<file path="src/rtl/chirp_seq_pkg.sv">
`default_nettype none
// ============================================================================
//  Module   : chirp_seq_pkg
//  Purpose  : Shared state encodings, field selects and reset defaults for the
//             chirp profile sequencer.
//  Revision : 1.0  initial release
// ============================================================================
package chirp_seq_pkg;

    localparam logic [2:0] ST_IDLE    = 3'd0;
    localparam logic [2:0] ST_LOAD    = 3'd1;
    localparam logic [2:0] ST_ARMED   = 3'd2;
    localparam logic [2:0] ST_ADVANCE = 3'd3;
    localparam logic [2:0] ST_DONE    = 3'd4;

    localparam logic [1:0] FIELD_CNT_MAX = 2'd0;
    localparam logic [1:0] FIELD_TUNE    = 2'd1;
    localparam logic [1:0] FIELD_FOFS    = 2'd2;

    localparam logic [31:0] DEF_CNT_MAX = 32'h0000_0FFF;
    localparam logic [31:0] DEF_TUNE    = 32'h0000_0001;
    localparam logic [31:0] DEF_FOFS    = 32'h0000_0600;

    // Profile packing: {freq_offset, tuning_coef, counter_max}
    localparam logic [95:0] DEF_PROFILE = {DEF_FOFS, DEF_TUNE, DEF_CNT_MAX};

endpackage
`default_nettype wire

</file>
<file path="src/rtl/chirp_profile_table.sv">
`default_nettype none
// ============================================================================
//  Module   : chirp_profile_table
//  Purpose  : Profile register file with field-decoded write port, async
//             96-bit profile read and optional registered readback
//             (CHIRP_SEQ_READBACK_EN).
//  Revision : 1.0  initial release
// ============================================================================
module chirp_profile_table
    import chirp_seq_pkg::*;
#(
    parameter int NUM_PROFILES = 8,
    parameter int ADDR_W       = 3
) (
    input  logic              aclk,
    input  logic              aresetn,
    input  logic              wr_en_i,
    input  logic [ADDR_W-1:0] wr_addr_i,
    input  logic [1:0]        wr_field_i,
    input  logic [31:0]       wr_data_i,
`ifdef CHIRP_SEQ_READBACK_EN
    input  logic [ADDR_W-1:0] rb_addr_i,
    input  logic [1:0]        rb_field_i,
    output logic [31:0]       rb_data_o,
`endif
    input  logic [ADDR_W-1:0] rd_idx_i,
    output logic [95:0]       rd_profile_o
);

    localparam logic [ADDR_W:0] ENTRY_LIMIT = (ADDR_W+1)'(NUM_PROFILES);

    logic [95:0] mem_q [NUM_PROFILES];
    logic        w_wr_ok;

    assign w_wr_ok = wr_en_i && ({1'b0, wr_addr_i} < ENTRY_LIMIT) && (wr_field_i != 2'd3);

    always_ff @(posedge aclk) begin
        for (int i = 0; i < NUM_PROFILES; i++) begin
            if (!aresetn) begin
                mem_q[i] <= DEF_PROFILE;
            end else if (w_wr_ok && (wr_addr_i == ADDR_W'(i))) begin
                case (wr_field_i)
                    FIELD_CNT_MAX: mem_q[i][31:0]  <= wr_data_i;
                    FIELD_TUNE:    mem_q[i][63:32] <= wr_data_i;
                    FIELD_FOFS:    mem_q[i][95:64] <= wr_data_i;
                    default:       ;
                endcase
            end
        end
    end

    always_comb begin
        rd_profile_o = '0;
        for (int i = 0; i < NUM_PROFILES; i++) begin
            if (rd_idx_i == ADDR_W'(i)) rd_profile_o = mem_q[i];
        end
    end

`ifdef CHIRP_SEQ_READBACK_EN
    logic [95:0] w_rb_profile;
    logic        w_rb_ok;
    logic [31:0] rb_data_q;

    assign w_rb_ok = ({1'b0, rb_addr_i} < ENTRY_LIMIT) && (rb_field_i != 2'd3);

    always_comb begin
        w_rb_profile = '0;
        for (int i = 0; i < NUM_PROFILES; i++) begin
            if (rb_addr_i == ADDR_W'(i)) w_rb_profile = mem_q[i];
        end
    end

    always_ff @(posedge aclk) begin
        if (!aresetn || !w_rb_ok) begin
            rb_data_q <= '0;
        end else begin
            case (rb_field_i)
                FIELD_CNT_MAX: rb_data_q <= w_rb_profile[31:0];
                FIELD_TUNE:    rb_data_q <= w_rb_profile[63:32];
                default:       rb_data_q <= w_rb_profile[95:64];
            endcase
        end
    end

    assign rb_data_o = rb_data_q;
`endif

endmodule
`default_nettype wire

</file>
<file path="src/rtl/chirp_profile_sequencer.sv">
`default_nettype none
// ============================================================================
//  Module   : chirp_profile_sequencer
//  Purpose  : Steps the DAC chirp through a programmable profile table, one
//             profile per pulse. Optional readback: CHIRP_SEQ_READBACK_EN.
//  Revision : 1.0  initial release
// ============================================================================
module chirp_profile_sequencer
    import chirp_seq_pkg::*;
#(
    parameter int NUM_PROFILES = 8,
    parameter int ADDR_W       = 3
) (
    input  logic              aclk,
    input  logic              aresetn,
    input  logic              cfg_wr_en,
    input  logic [ADDR_W-1:0] cfg_wr_addr,
    input  logic [1:0]        cfg_wr_field,
    input  logic [31:0]       cfg_wr_data,
`ifdef CHIRP_SEQ_READBACK_EN
    input  logic [ADDR_W-1:0] cfg_rd_addr,
    input  logic [1:0]        cfg_rd_field,
    output logic [31:0]       cfg_rd_data,
`endif
    input  logic              seq_enable,
    input  logic              seq_loop,
    input  logic [ADDR_W-1:0] seq_last,
    input  logic              chirp_done,
    output logic [127:0]      chirp_parameters_out,
    output logic              params_valid,
    output logic [ADDR_W-1:0] profile_idx,
    output logic              seq_done,
    output logic [31:0]       sweep_count
);

    localparam logic [ADDR_W-1:0] LAST_MAX = ADDR_W'(NUM_PROFILES - 1);

    logic [2:0]        state_q, state_d;
    logic [ADDR_W-1:0] idx_q, idx_d;
    logic [127:0]      params_q, params_d;
    logic [31:0]       sweep_q, sweep_d;
    logic              hold_q, hold_d;
    logic [95:0]       w_table_profile;
    logic [ADDR_W-1:0] w_last;

    chirp_profile_table #(
        .NUM_PROFILES (NUM_PROFILES),
        .ADDR_W       (ADDR_W)
    ) u_table (
        .aclk         (aclk),
        .aresetn      (aresetn),
        .wr_en_i      (cfg_wr_en),
        .wr_addr_i    (cfg_wr_addr),
        .wr_field_i   (cfg_wr_field),
        .wr_data_i    (cfg_wr_data),
`ifdef CHIRP_SEQ_READBACK_EN
        .rb_addr_i    (cfg_rd_addr),
        .rb_field_i   (cfg_rd_field),
        .rb_data_o    (cfg_rd_data),
`endif
        .rd_idx_i     (idx_q),
        .rd_profile_o (w_table_profile)
    );

    assign w_last = (seq_last > LAST_MAX) ? LAST_MAX : seq_last;

    always_ff @(posedge aclk) begin
        if (!aresetn) begin
            state_q  <= ST_IDLE;
            idx_q    <= '0;
            params_q <= {32'h0, DEF_PROFILE};
            sweep_q  <= '0;
            hold_q   <= 1'b0;
        end else begin
            state_q  <= state_d;
            idx_q    <= idx_d;
            params_q <= params_d;
            sweep_q  <= sweep_d;
            hold_q   <= hold_d;
        end
    end

    // hold_q blocks an automatic restart after a single sweep until
    // seq_enable has been seen low.
    always_comb begin
        state_d  = state_q;
        idx_d    = idx_q;
        params_d = params_q;
        sweep_d  = sweep_q;
        hold_d   = hold_q && seq_enable;
        case (state_q)
            ST_IDLE: begin
                idx_d = '0;
                if (seq_enable && !hold_q) state_d = ST_LOAD;
            end
            ST_LOAD: begin
                if (!seq_enable) begin
                    state_d = ST_IDLE;
                end else begin
                    params_d = {32'h0, w_table_profile};
                    state_d  = ST_ARMED;
                end
            end
            ST_ARMED: begin
                if (chirp_done) state_d = seq_enable ? ST_ADVANCE : ST_IDLE;
            end
            ST_ADVANCE: begin
                if (idx_q >= w_last) begin
                    sweep_d = sweep_q + 32'd1;
                    if (!seq_enable) begin
                        state_d = ST_IDLE;
                    end else if (seq_loop) begin
                        idx_d   = '0;
                        state_d = ST_LOAD;
                    end else begin
                        state_d = ST_DONE;
                    end
                end else begin
                    idx_d   = idx_q + ADDR_W'(1);
                    state_d = seq_enable ? ST_LOAD : ST_IDLE;
                end
            end
            ST_DONE: begin
                hold_d  = seq_enable;
                state_d = ST_IDLE;
            end
            default: state_d = ST_IDLE;
        endcase
    end

    always_comb begin
        params_valid         = (state_q == ST_ARMED);
        seq_done             = (state_q == ST_DONE);
        profile_idx          = idx_q;
        chirp_parameters_out = params_q;
        sweep_count          = sweep_q;
    end

endmodule
`default_nettype wire

</file>
<file path="config.mk">
export PLATFORM = asap7
export DESIGN_NAME = chirp_profile_sequencer
export DESIGN_NICKNAME = d
export VERILOG_FILES = /design/src/rtl/chirp_seq_pkg.sv /design/src/rtl/chirp_profile_table.sv /design/src/rtl/chirp_profile_sequencer.sv
export SDC_FILE = /design/constraint.sdc
export NUM_CORES = 1
export LEC_CHECK = 0
export ABC_AREA = 1
export BUFFER_PORTS_ARGS = -buffer_cell BUFx2_ASAP7_75t_R
export CAP_MARGIN = 20
export CORE_UTILIZATION = 30
export CORNER = TC
export CTS_BUF_LIST = BUFx16f_ASAP7_75t_R
export CTS_CLUSTER_SIZE = 30
export DETAILED_ROUTE_END_ITERATION = 6
export GPL_TIMING_DRIVEN = 0
export SLEW_MARGIN = 15
export SYNTH_ARGS = -nofsm -noshare
export SYNTH_HDL_FRONTEND = slang
export SYNTH_HIERARCHICAL = 1
export SYNTH_MINIMUM_KEEP_SIZE = 0
export SYNTH_SLANG_ARGS = --single-unit
</file>
<file path="constraint.sdc">
# times in ps, capacitances in fF
create_clock -name aclk -period 320 [get_ports aclk]
set_clock_uncertainty 10 [all_clocks]
set_input_delay 48 -clock aclk [delete_from_list [all_inputs] [get_ports aclk]]
set_output_delay 48 -clock aclk [all_outputs]
set_load 2 [all_outputs]
</file>
==> results of run 1 <==
metrics by stage:
stage / instances / setup TNS [ps] / setup WS [ps] / instance area (µm²) / power (mW)
2_1_floorplan: 4810 / -4.216 / -1.672 / 688.6 / 4.122
3_3_place_gp: 5395 / -23807 / -118.8 / 711.9 / 4.331
3_5_place_dp: 5395 / -24460 / -127.8 / 711.9 / 4.334
4_1_cts: 5569 / -2242 / -40.43 / 743.8 / 6.674
5_1_grt: 5626 / -4071 / -61.36 / 756.1 / 6.781
6_report: 5626 / -2968 / -50.82 / 756.1 / 6.688
sequential cells by signal, indices dropped and copies added, names as in the netlist:
| name | flops |
|---|---|
| u_table/mem_q | 768 |
| chirp_parameters_out | 96 |
| sweep_count | 32 |
| profile_idx | 3 |
| state_q | 3 |
| hold_q | 1 |
cell type report:
class,instances,area [µm²],share of cell area (%)
Clock buffer,53,17.00,2.248
Multi-Input combinational cell,3015,367.5,48.61
Tap cell,441,12.86,1.701
Clock inverter,37,2.245,0.2970
Sequential cell,903,263.4,34.83
Tie cell,32,1.400,0.1851
Timing Repair Buffer,289,25.56,3.380
Inverter,328,15.05,1.990
Timing Repair inverter,1,0.07290,0.009641
Buffer,527,51.03,6.749
logic make-up (layout without fill, tap and decap cells):
group	after synthesis	in the layout	share of synthesized area, %
simple gates	1595	1595	29.51
compound gates	1418	1418	23.84
flops	903	903	38.45
buf+inv	860	1235	8.141
xor+xnor	2	2	0.04684
other cells	1	32	0.006387
report_power, final:
part / switching, mW / internal, mW
Combinational: 0.560 / 0.224
Clock: 1.27 / 1.17
Sequential: 0.0267 / 3.44
per-layer routing:
metal	vias to the layer above	global-route usage, %	share of wire [%]
M3	3765	23.17	48
M4	546	4.162	12
M2	28790	24.73	35
M7	-	0.03101	0.020
M5	12	2.878	4.3
M6	2	0.03940	0.069
M1	16920	-	-
placed cells by master, fill, tap and decap left out, types with 7 or more instances in the layout:
master    count
BUFx4f       19
OA21x2      170
OR3x1         7
BUFx6f       43
TIELOx1      32
NOR2x1      237
AOI21x1     134
INVx1       320
NAND2x2      33
NOR2x2        7
INVx4         9
BUFx4        16
AND3x1       29
AO21x1       42
INVx2        23
OR4x1       203
AND2x2       25
BUFx2       547
BUFx3       133
NOR3x1      128
NAND2x1     253
BUFx12f      55
BUFx16f      53
OAI22x1      43
NAND3x1     655
DFFHQNx1    900
NAND3x2       8
OAI21x1    1022
INVx3         8
what timing repair did:
action	4_1_cts	5_1_grt
setup buffers	26	53
setup endpoints to repair	97	110
cloned	3	9
gates resized for setup	173	153
pin swaps	27	77
endpoints found under the hold margin	140	0
hold buffers	57	0
critical path: stages (launching register included):
cell	delay (ps)
DFFHQNx2	68
INVx4	19
BUFx12f	21
AND3x1	29
BUFx6f	23
BUFx12f	23
BUFx12f	27
BUFx12f	17
NAND2x1	15
OAI21x1	11
NOR2x1	16
NAND2x1	17
OA21x2	25
final timing paths:
path	start	slack (ps)	endpoint	depth (start not counted)
max	profile_idx[1]$_SDFFE_PN0P_	-51	chirp_parameters_out[47]$_SDFFE_PN0P_	12
min	cfg_wr_data[20]	15	u_table/mem_q[0][116]$_SDFFCE_PN0P_	4
max reg2reg	profile_idx[1]$_SDFFE_PN0P_	-51	chirp_parameters_out[47]$_SDFFE_PN0P_	12
min reg2reg	u_table/mem_q[0][164]$_SDFFCE_PN0P_	41	u_table/mem_q[0][164]$_SDFFCE_PN0P_	1
==> impl_metrics.py, run 1 <==
metrics = {
    "die": {
        "core_um2": 2268,
        "rows": 176,
        "ios": 211,
        "start_util_pct": 30.19,
        "die_x_um": 49.78,
        "die_height_um": 49.78,
        "dieArea_um2": 2478,
    },
    "synthesis": {
        "ys_types": 34,
        "synth_common_cells": "OAI21x1 (1022), DFFHQNx1 (903), NAND3x1 (655)",
        "ys_seq_elements": 903,
        "yosysTopAreaCell": "DFFHQNx1",
        "syn_area_per_cell_um2": 0.1433,
        "yosysMostFrequentCell": "OAI21x1",
        "synth_top_area_share_pct": 38.45,
        "async_flop_share_pct": 0,
        "synthesis.area_um2": 684.8,
        "synth-warning-count": 33,
        "synth_cells": 4779,
        "synth-main-ff-cell": "DFFHQNx1",
        "synthTopCellsByArea": "DFFHQNx1 (38%), OAI21x1 (17%), NAND3x1 (15%)",
        "ys_seq_area_share_pct": 38.45,
    },
    "timing": {
        "holdWs_ps": 15.41,
        "drv_slew": 0,
        "fin_crit_ps": 370.8,
        "final-hold-violation-count": 0,
        "relSlewSlack_pct": 40.38,
        "worst_slack_ps": -50.82,
        "fmax_mhz": 2697,
        "rsz0062_at_grt": "true",
        "tightest_slew_ps": 190.8,
        "period_share_pct": 115.9,
        "setup_viol": 96,
    },
    "drt": {
        "vias": 50040,
        "routedWlPerCell_um": 4.380,
        "drc": 0,
        "wl_mm": 24.64,
        "route.m3.wl_mm": 11.88,
        "drt_iter0_drc": 826,
        "first_pass_iters": 6,
        "wl_m4_mm": 3.032,
        "drtAntennaViolNets": 0,
        "wl_m2_mm": 8.645,
        "drt-vias-per-instance": 8.894,
    },
    "clocking": {
        "clk_pin_slew_ps": 22,
        "htreeDepth": 2,
        "insertion_delay_ps": 91,
        "cts_sinks": 903,
        "cts.path.max_buffers": 3,
        "clockRootBuffer": "BUFx16f",
        "numCtsBuffers": 51,
        "cts_tree": "done",
    },
    "place": {
        "hpwl_mm": 17.88,
        "place.gp.congestion": 0.6403,
        "port_buffers": 144,
    },
    "critical_path": {
        "worstPathArrival_ps": 436,
        "cp-end-kind": "flip-flop",
        "critPathMaxFanout": 7,
        "path_class": "reg2reg",
        "required_ps": 386,
        "cp-start-kind": "flip-flop",
    },
    "run_status": {
        "violations": "setup timing",
        "outcome": "finished with violations",
    },
    "grt": {
        "grt_overflow": 0,
        "grt_max_degree": 24,
        "grt_pass1_wl_mm": 31.92,
        "track_usage_pct": 11.28,
        "grt_pass1_vias": 40870,
    },
    "layout": {
        "drive_gt1_share_pct": 22.57,
        "num_antenna_cells": 0,
        "nNetsFinal": 5194,
        "nFillCells": 10120,
        "area_growth_pct": 10.41,
        "finish.utilization_pct": 33.33,
    },
    "pwr": {
        "peakVddDrop_mv": 6.456,
        "p_per_area_nw_per_um2": 8846,
        "power_leakage_nw": 734.3,
    },
    "job": {
        "timing.max_cap.violations": 0,
    },
    "worst_hold_path": {
        "hold_class": "in2reg",
    },
}
Power figures use the tool's default switching activity.
==> inputs of run 2 (changes only) <==
Clock period 320 ps to 325 ps, I/O delays scaled along.
==> run 2 against run 1 <==
The flow still finishes with violations (setup timing). Fmax shrank 1.3%. Total power up 0.41%. First-iteration DRC count increased by 8.0%. Worst setup slack gained 0.10 ps. Hold slack worse by 2.3 ps. Combinational power decreased by 1%. Non-clock buffer count up 26. Wire length hardly changed. Critical path type unchanged. Sequential power shrank 1%. Sequential share of layout area shrank 0.18 points. Die area stayed put.
==> impl_metrics.py, run 2 (synthesis results as in run 1) <==
metrics = {
    "layout": {
        "layout_common_cells": "OAI21x1 (1022), DFFHQNx1 (901), NAND3x1 (655)",
        "mostFrequentLayoutCell": "OAI21x1",
        "design_area_um2": 759.9,
        "multi_input_area_um2": 366.8,
        "finish.utilization_pct": 33.50,
        "nFillCells": 10110,
        "largest_reg_flops": 768,
        "regArea_um2": 263.3,
        "top_register": "u_table/mem_q",
        "nNetsFinal": 5221,
        "drive_gt1_share_pct": 22.73,
        "num_antenna_cells": 0,
        "area_growth_pct": 10.97,
    },
    "drt": {
        "drt-vias-per-instance": 8.845,
        "wl_m2_mm": 8.616,
        "routedWlPerCell_um": 4.355,
        "drc": 0,
        "first_pass_iters": 6,
        "vias": 50020,
        "drtAntennaViolNets": 0,
        "route.m3.wl_mm": 12.06,
        "wl_m4_mm": 3.018,
        "wl_mm": 24.63,
        "drt_iter0_drc": 892,
    },
    "pwr": {
        "pwr-share-clk_pct": 37.7,
        "peakVddDrop_mv": 5.624,
        "switchingPower_mw": 1.850,
        "swShare_pct": 27.56,
        "power_leakage_nw": 742.3,
        "p_int_mw": 4.864,
        "p_per_area_nw_per_um2": 8837,
        "pwr-share-comb_pct": 11.5,
        "p_seq_share_pct": 50.8,
    },
    "timing": {
        "fmax_mhz": 2662,
        "rsz0062_at_grt": "true",
        "holdWs_ps": 13.14,
        "period_share_pct": 115.6,
        "drv_slew": 0,
        "final-hold-violation-count": 0,
        "setup_viol": 116,
        "fin_crit_ps": 375.7,
        "worst_slack_ps": -50.71,
        "relSlewSlack_pct": 41.71,
        "tightest_slew_ps": 186.5,
    },
    "job": {
        "timing.max_cap.violations": 0,
    },
    "worst_hold_path": {
        "hold_class": "in2reg",
    },
    "clocking": {
        "cts_tree": "done",
        "numCtsBuffers": 51,
        "clockRootBuffer": "BUFx16f",
        "cts.path.max_buffers": 3,
        "htreeDepth": 2,
        "insertion_delay_ps": 95,
        "cts_sinks": 903,
        "clk_pin_slew_ps": 20,
    },
    "die": {
        "die_height_um": 49.78,
        "rows": 176,
        "die_x_um": 49.78,
        "core_um2": 2268,
        "ios": 211,
        "dieArea_um2": 2478,
        "start_util_pct": 30.19,
    },
    "critical_path": {
        "slowest_stage": "DFFHQNx1",
        "path_class": "reg2reg",
        "crit_family": "buffers and inverters",
        "worstPathArrival_ps": 445,
        "critPathMaxFanout": 8,
        "required_ps": 395,
        "max_stage_delay_ps": 60,
        "crit_buf_inv": 7,
        "worstPathCellList": "INVx2, BUFx6f, BUFx12f, OR3x1, BUFx6f, BUFx6f, BUFx12f, BUFx12f, OAI21x1, NOR2x1, NAND2x1, AO21x1, AO21x1",
        "cp-end-kind": "flip-flop",
        "cp-start-kind": "flip-flop",
    },
    "place": {
        "placed_cell_area_um2": 711.1,
        "port_buffers": 144,
        "place.gp.congestion": 0.6384,
        "preCtsSetupSlack_ps": -122.1,
        "hpwl_mm": 17.85,
    },
    "run_status": {
        "outcome": "finished with violations",
        "violations": "setup timing",
    },
    "grt": {
        "track_usage_pct": 11.30,
        "grt_pass1_wl_mm": 32.04,
        "grt_pass1_vias": 41060,
        "grt_overflow": 0,
        "grt_max_degree": 24,
    },
}
## run 2: what timing repair did
action                     in CTS  in global routing
setup buffers                  22                 75
pin swaps                      16                102
hold endpoints to repair      141                  0
hold buffers                   62                  0
resized for setup             168                181
setup endpoints to repair      96                116
cloned                          4                 12
## run 2: metal layers
layer	part of all wire, %	global-route usage [%]
M2	35	24.57
M3	49	23.34
M4	12	4.332
M5	3.6	2.636
M6	0.045	0.07633
M7	0.13	0.1329
## run 2: per-stage QoR
step	TNS, ps	total power, mW	cells
2_1_floorplan	-38.05	4.058	4810
3_3_place_gp	-21680	4.264	5395
3_5_place_dp	-22161	4.266	5395
4_1_cts	-1941	6.701	5573
5_1_grt	-3929	6.816	5655
6_report	-2724	6.716	5655
## run 2: path summary, 6_finish.rpt
check / startpoint / endpoint / slack (ps) / cells past startpoint
worst max-delay path: profile_idx[1]$_SDFFE_PN0P_ / chirp_parameters_out[2]$_SDFFE_PN1P_ / -51 / 13
worst min-delay path: cfg_wr_data[15] / u_table/mem_q[0][47]$_SDFFCE_PN0P_ / 13 / 4
worst max register to register: profile_idx[1]$_SDFFE_PN0P_ / chirp_parameters_out[2]$_SDFFE_PN1P_ / -51 / 13
worst min register to register: u_table/mem_q[0][30]$_SDFFCE_PN0P_ / u_table/mem_q[0][30]$_SDFFCE_PN0P_ / 41 / 1
## run 2: worst register-to-register path: cells and delay by family (launching register included)
kind	cells	stage delay (ps)
buffers and inverters	7	149
AO/OA/AOI/OAI	3	77
AND/OR/NAND/NOR	3	66
flip-flops	1	60
## run 2: layout make-up
type	instances	area share, %
buffer	528	6.519
clock buffer	58	2.448
clock inverter	34	0.3569
inverter	328	1.978
multi-input combinational	3016	48.27
sequential	903	34.65
tap	441	1.692
tie	32	0.1842
timing repair buffer	314	3.883
timing repair inverter	1	0.01535
## run 2: power by group through the flow
stage	clock network, mW	registers [mW]	logic [mW]
global route	2.62	3.41	0.794
CTS	2.52	3.42	0.762
finish	2.53	3.41	0.774
detailed placement	0	3.53	0.739
floorplan	0	3.52	0.534
global placement	0	3.53	0.737
==> inputs of run 3 (changes only) <==
Settings changed: ABC_AREA 1 to unset.
==> run 3 against run 2 <==
The run still ends with setup timing unresolved. Register-to-register slack got worse by 11 ps. Count of clock-buffer cells in the layout fell by 2. Worst setup slack got worse by 11 ps. Sequential power fell by 1%. Fmax fell by 2.7%. Global-route usage rose by 2.8 points. Sequential share of layout area rose by 1.6 points. Synthesized cell count rose by 8.5%. Final cell count rose by 7.6%. Critical path type unchanged. Highest routed layer unchanged.
==> impl_metrics.py, run 3 <==
metrics = {
    "timing": {
        "period_share_pct": 118.9,
        "rsz0062_at_grt": "true",
        "fmax_mhz": 2589,
        "fin_crit_ps": 386.3,
        "worst_slack_ps": -61.26,
        "relSlewSlack_pct": 57.53,
        "tightest_slew_ps": 135.9,
        "drv_slew": 0,
        "setup_viol": 96,
        "final-hold-violation-count": 0,
    },
    "drt": {
        "drc": 0,
        "wl_m2_mm": 8.978,
        "drtAntennaViolNets": 0,
        "drt-vias-per-instance": 9.513,
        "vias": 57900,
        "route.m3.wl_mm": 13.13,
        "drt_iter0_drc": 1643,
        "wl_mm": 29.50,
        "routedWlPerCell_um": 4.847,
        "wl_m4_mm": 5.396,
        "first_pass_iters": 6,
    },
    "critical_path": {
        "r2r_slack_ps": -61,
        "required_ps": 397,
        "cp-end-kind": "flip-flop",
        "worstReg2RegEnd": "chirp_parameters_out[40]$_SDFFE_PN0P_",
        "path_class": "reg2reg",
        "r2r_cells": 9,
        "cp-start-kind": "flip-flop",
        "critPathMaxFanout": 10,
        "worstPathArrival_ps": 458,
        "r2r_start": "profile_idx[2]$_SDFFE_PN0P_",
    },
    "die": {
        "die_height_um": 48.33,
        "core_um2": 2137,
        "ios": 211,
        "start_util_pct": 30.13,
        "dieArea_um2": 2335,
        "rows": 171,
        "die_x_um": 48.33,
    },
    "clocking": {
        "htreeDepth": 2,
        "cts_sinks": 903,
        "cts.path.max_buffers": 3,
        "cts_tree": "done",
        "clk_pin_slew_ps": 18,
        "clockRootBuffer": "BUFx16f",
        "numCtsBuffers": 52,
        "insertion_delay_ps": 95,
    },
    "place": {
        "place.gp.congestion": 0.6897,
        "hpwl_mm": 20.51,
        "place_inst": 5815,
        "port_buffers": 170,
    },
    "grt": {
        "grt_max_degree": 24,
        "grt_overflow": 0,
        "track_usage_pct": 14.14,
        "grt_pass1_vias": 45090,
        "grt_pass1_wl_mm": 36.94,
    },
    "layout": {
        "top_register": "u_table/mem_q",
        "mostFrequentLayoutCell": "DFFHQNx1",
        "largest_reg_flops": 768,
        "nNetsFinal": 5664,
        "layout_common_cells": "DFFHQNx1 (902), AO21x1 (776), INVx1 (609)",
        "drive_gt1_share_pct": 33.40,
        "final_cells": 6087,
        "area_growth_pct": 12.85,
        "num_antenna_cells": 0,
    },
    "synthesis": {
        "ys_types": 46,
        "synth-simple-area-share_pct": 20.39,
        "yosysTopAreaCell": "DFFHQNx1",
        "synth_xor_area_share_pct": 0.1993,
        "synth_compound_area_share_pct": 27.42,
        "synth_fa_ha_area_share_pct": 0,
        "synthTopCellsByArea": "DFFHQNx1 (41%), AO21x1 (11%), AND3x1 (7.3%)",
        "synth-warning-count": 33,
        "synth_top_area_share_pct": 40.90,
        "synth_comb_area_leader": "compound AO/OA/AOI/OAI gates",
        "synthesis.area_um2": 643.8,
        "synth-main-ff-cell": "DFFHQNx1",
        "ys_seq_elements": 903,
        "synth_common_cells": "DFFHQNx1 (903), AO21x1 (777), INVx1 (606)",
        "synth_cells": 5186,
        "ys_seq_area_share_pct": 40.90,
        "async_flop_share_pct": 0,
        "syn_area_per_cell_um2": 0.1241,
        "yosysMostFrequentCell": "DFFHQNx1",
    },
    "pwr": {
        "peakVddDrop_mv": 5.751,
        "p_per_area_nw_per_um2": 8825,
        "p_total_mw": 6.412,
        "power_leakage_nw": 824.0,
    },
    "run_status": {
        "violations": "setup timing",
        "outcome": "finished with violations",
    },
    "worst_hold_path": {
        "holdCritStartpoint": "cfg_wr_data[0]",
        "min_path_cells": 4,
        "hold_end": "u_table/mem_q[1][256]$_SDFFCE_PN0P_",
        "hold_class": "in2reg",
    },
    "job": {
        "timing.max_cap.violations": 0,
    },
}
==> run 3: cell count changes after synthesis, sizes merged, moves of 83 or more <==
cell / before / now
OAI21: 1022 / 13
AO21: 42 / 803
NAND3: 663 / 5
AND3: 30 / 534
OA211: 2 / 386
INV: 328 / 608
AND2: 27 / 186
OR4: 203 / 47
NOR3: 129 / 2
AO221: 0 / 96
OR2: 0 / 95
OAI22: 43 / 129
OA21: 170 / 87
==> run 3: metal layers <==
metal	vias to the layer above	GRT usage, %	share of wire, %
M3	6756	26.98	44
M6	4	0.4005	0.53
M7	-	0.09450	0.014
M1	18470	-	-
M5	88	5.385	6.2
M2	31450	28.88	30
M4	1131	8.217	18
==> run 3: area by class of cell <==
type	instances	area, µm²
Fill cell	9872	1410
Multi-Input combinational cell	3110	310.8
Sequential cell	903	263.3
Buffer	563	58.95
Timing Repair Buffer	348	31.70
Inverter	608	26.81
Clock buffer	56	17.96
Tap cell	428	12.48
Clock inverter	39	3.106
Tie cell	32	1.400
==> run 3: how the worst max path moves through the flow <==
stage	start	endpoint	slack [ps]
3_5_place_dp	profile_idx[0]$_SDFFE_PN0P_	chirp_parameters_out[94]$_SDFFE_PN0P_	-118
3_3_place_gp	profile_idx[0]$_SDFFE_PN0P_	chirp_parameters_out[94]$_SDFFE_PN0P_	-117
6_report	profile_idx[2]$_SDFFE_PN0P_	chirp_parameters_out[40]$_SDFFE_PN0P_	-61
5_1_grt	profile_idx[0]$_SDFFE_PN0P_	chirp_parameters_out[40]$_SDFFE_PN0P_	-58
4_1_cts	profile_idx[1]$_SDFFE_PN0P_	chirp_parameters_out[77]$_SDFFE_PN0P_	-39
2_1_floorplan	profile_idx[0]$_SDFFE_PN0P_	chirp_parameters_out[76]$_SDFFE_PN0P_	-3
==> run 3: stage by stage <==
stage,hold WS (ps),util (%),TNS [ps],instance area (µm²),worst slack [ps]
2_1_floorplan,45.50,-,-56.97,647.0,-3.016
3_3_place_gp,54.82,31.44,-22421,671.8,-116.7
3_5_place_dp,55.25,31.44,-22330,671.8,-117.8
4_1_cts,0.2744,33.36,-2630,712.9,-38.75
5_1_grt,7.022,34.01,-3994,726.6,-57.53
6_report,8.970,34.01,-3683,726.6,-61.26
==> run 3: timing repair <==
item	in CTS	in global routing
hold buffers	57	0
endpoints found under the hold margin	110	0
pin swaps	26	56
endpoints found under the setup margin	98	107
gates cloned	6	19
setup buffers	54	42
gates resized for setup	263	160
==> run 3: where the power goes <==
part	switching (mW)	leakage [nW]	total [mW]	internal, mW
registers	0.0170	197	3.37	3.35
clock network	1.29	31.4	2.51	1.22
logic	0.364	596	0.531	0.167
==> run 3: logic make-up after synthesis <==
logic type,count (synthesis)
AO/OA/AOI/OAI,1641
AND/OR/NAND/NOR,1461
buffers and inverters,1172
flip-flops,903
XOR/XNOR,8
other,1
==> run 3: critical path, stage by stage, from the launching register on <==
cell and delay (ps):
DFFHQNx1 58, INVx2 22, BUFx12f 26, NAND2x2 23, BUFx2 59, OA22x2 40
NAND2x1 8, AO221x2 42, OR2x2 27, OA211x2 35
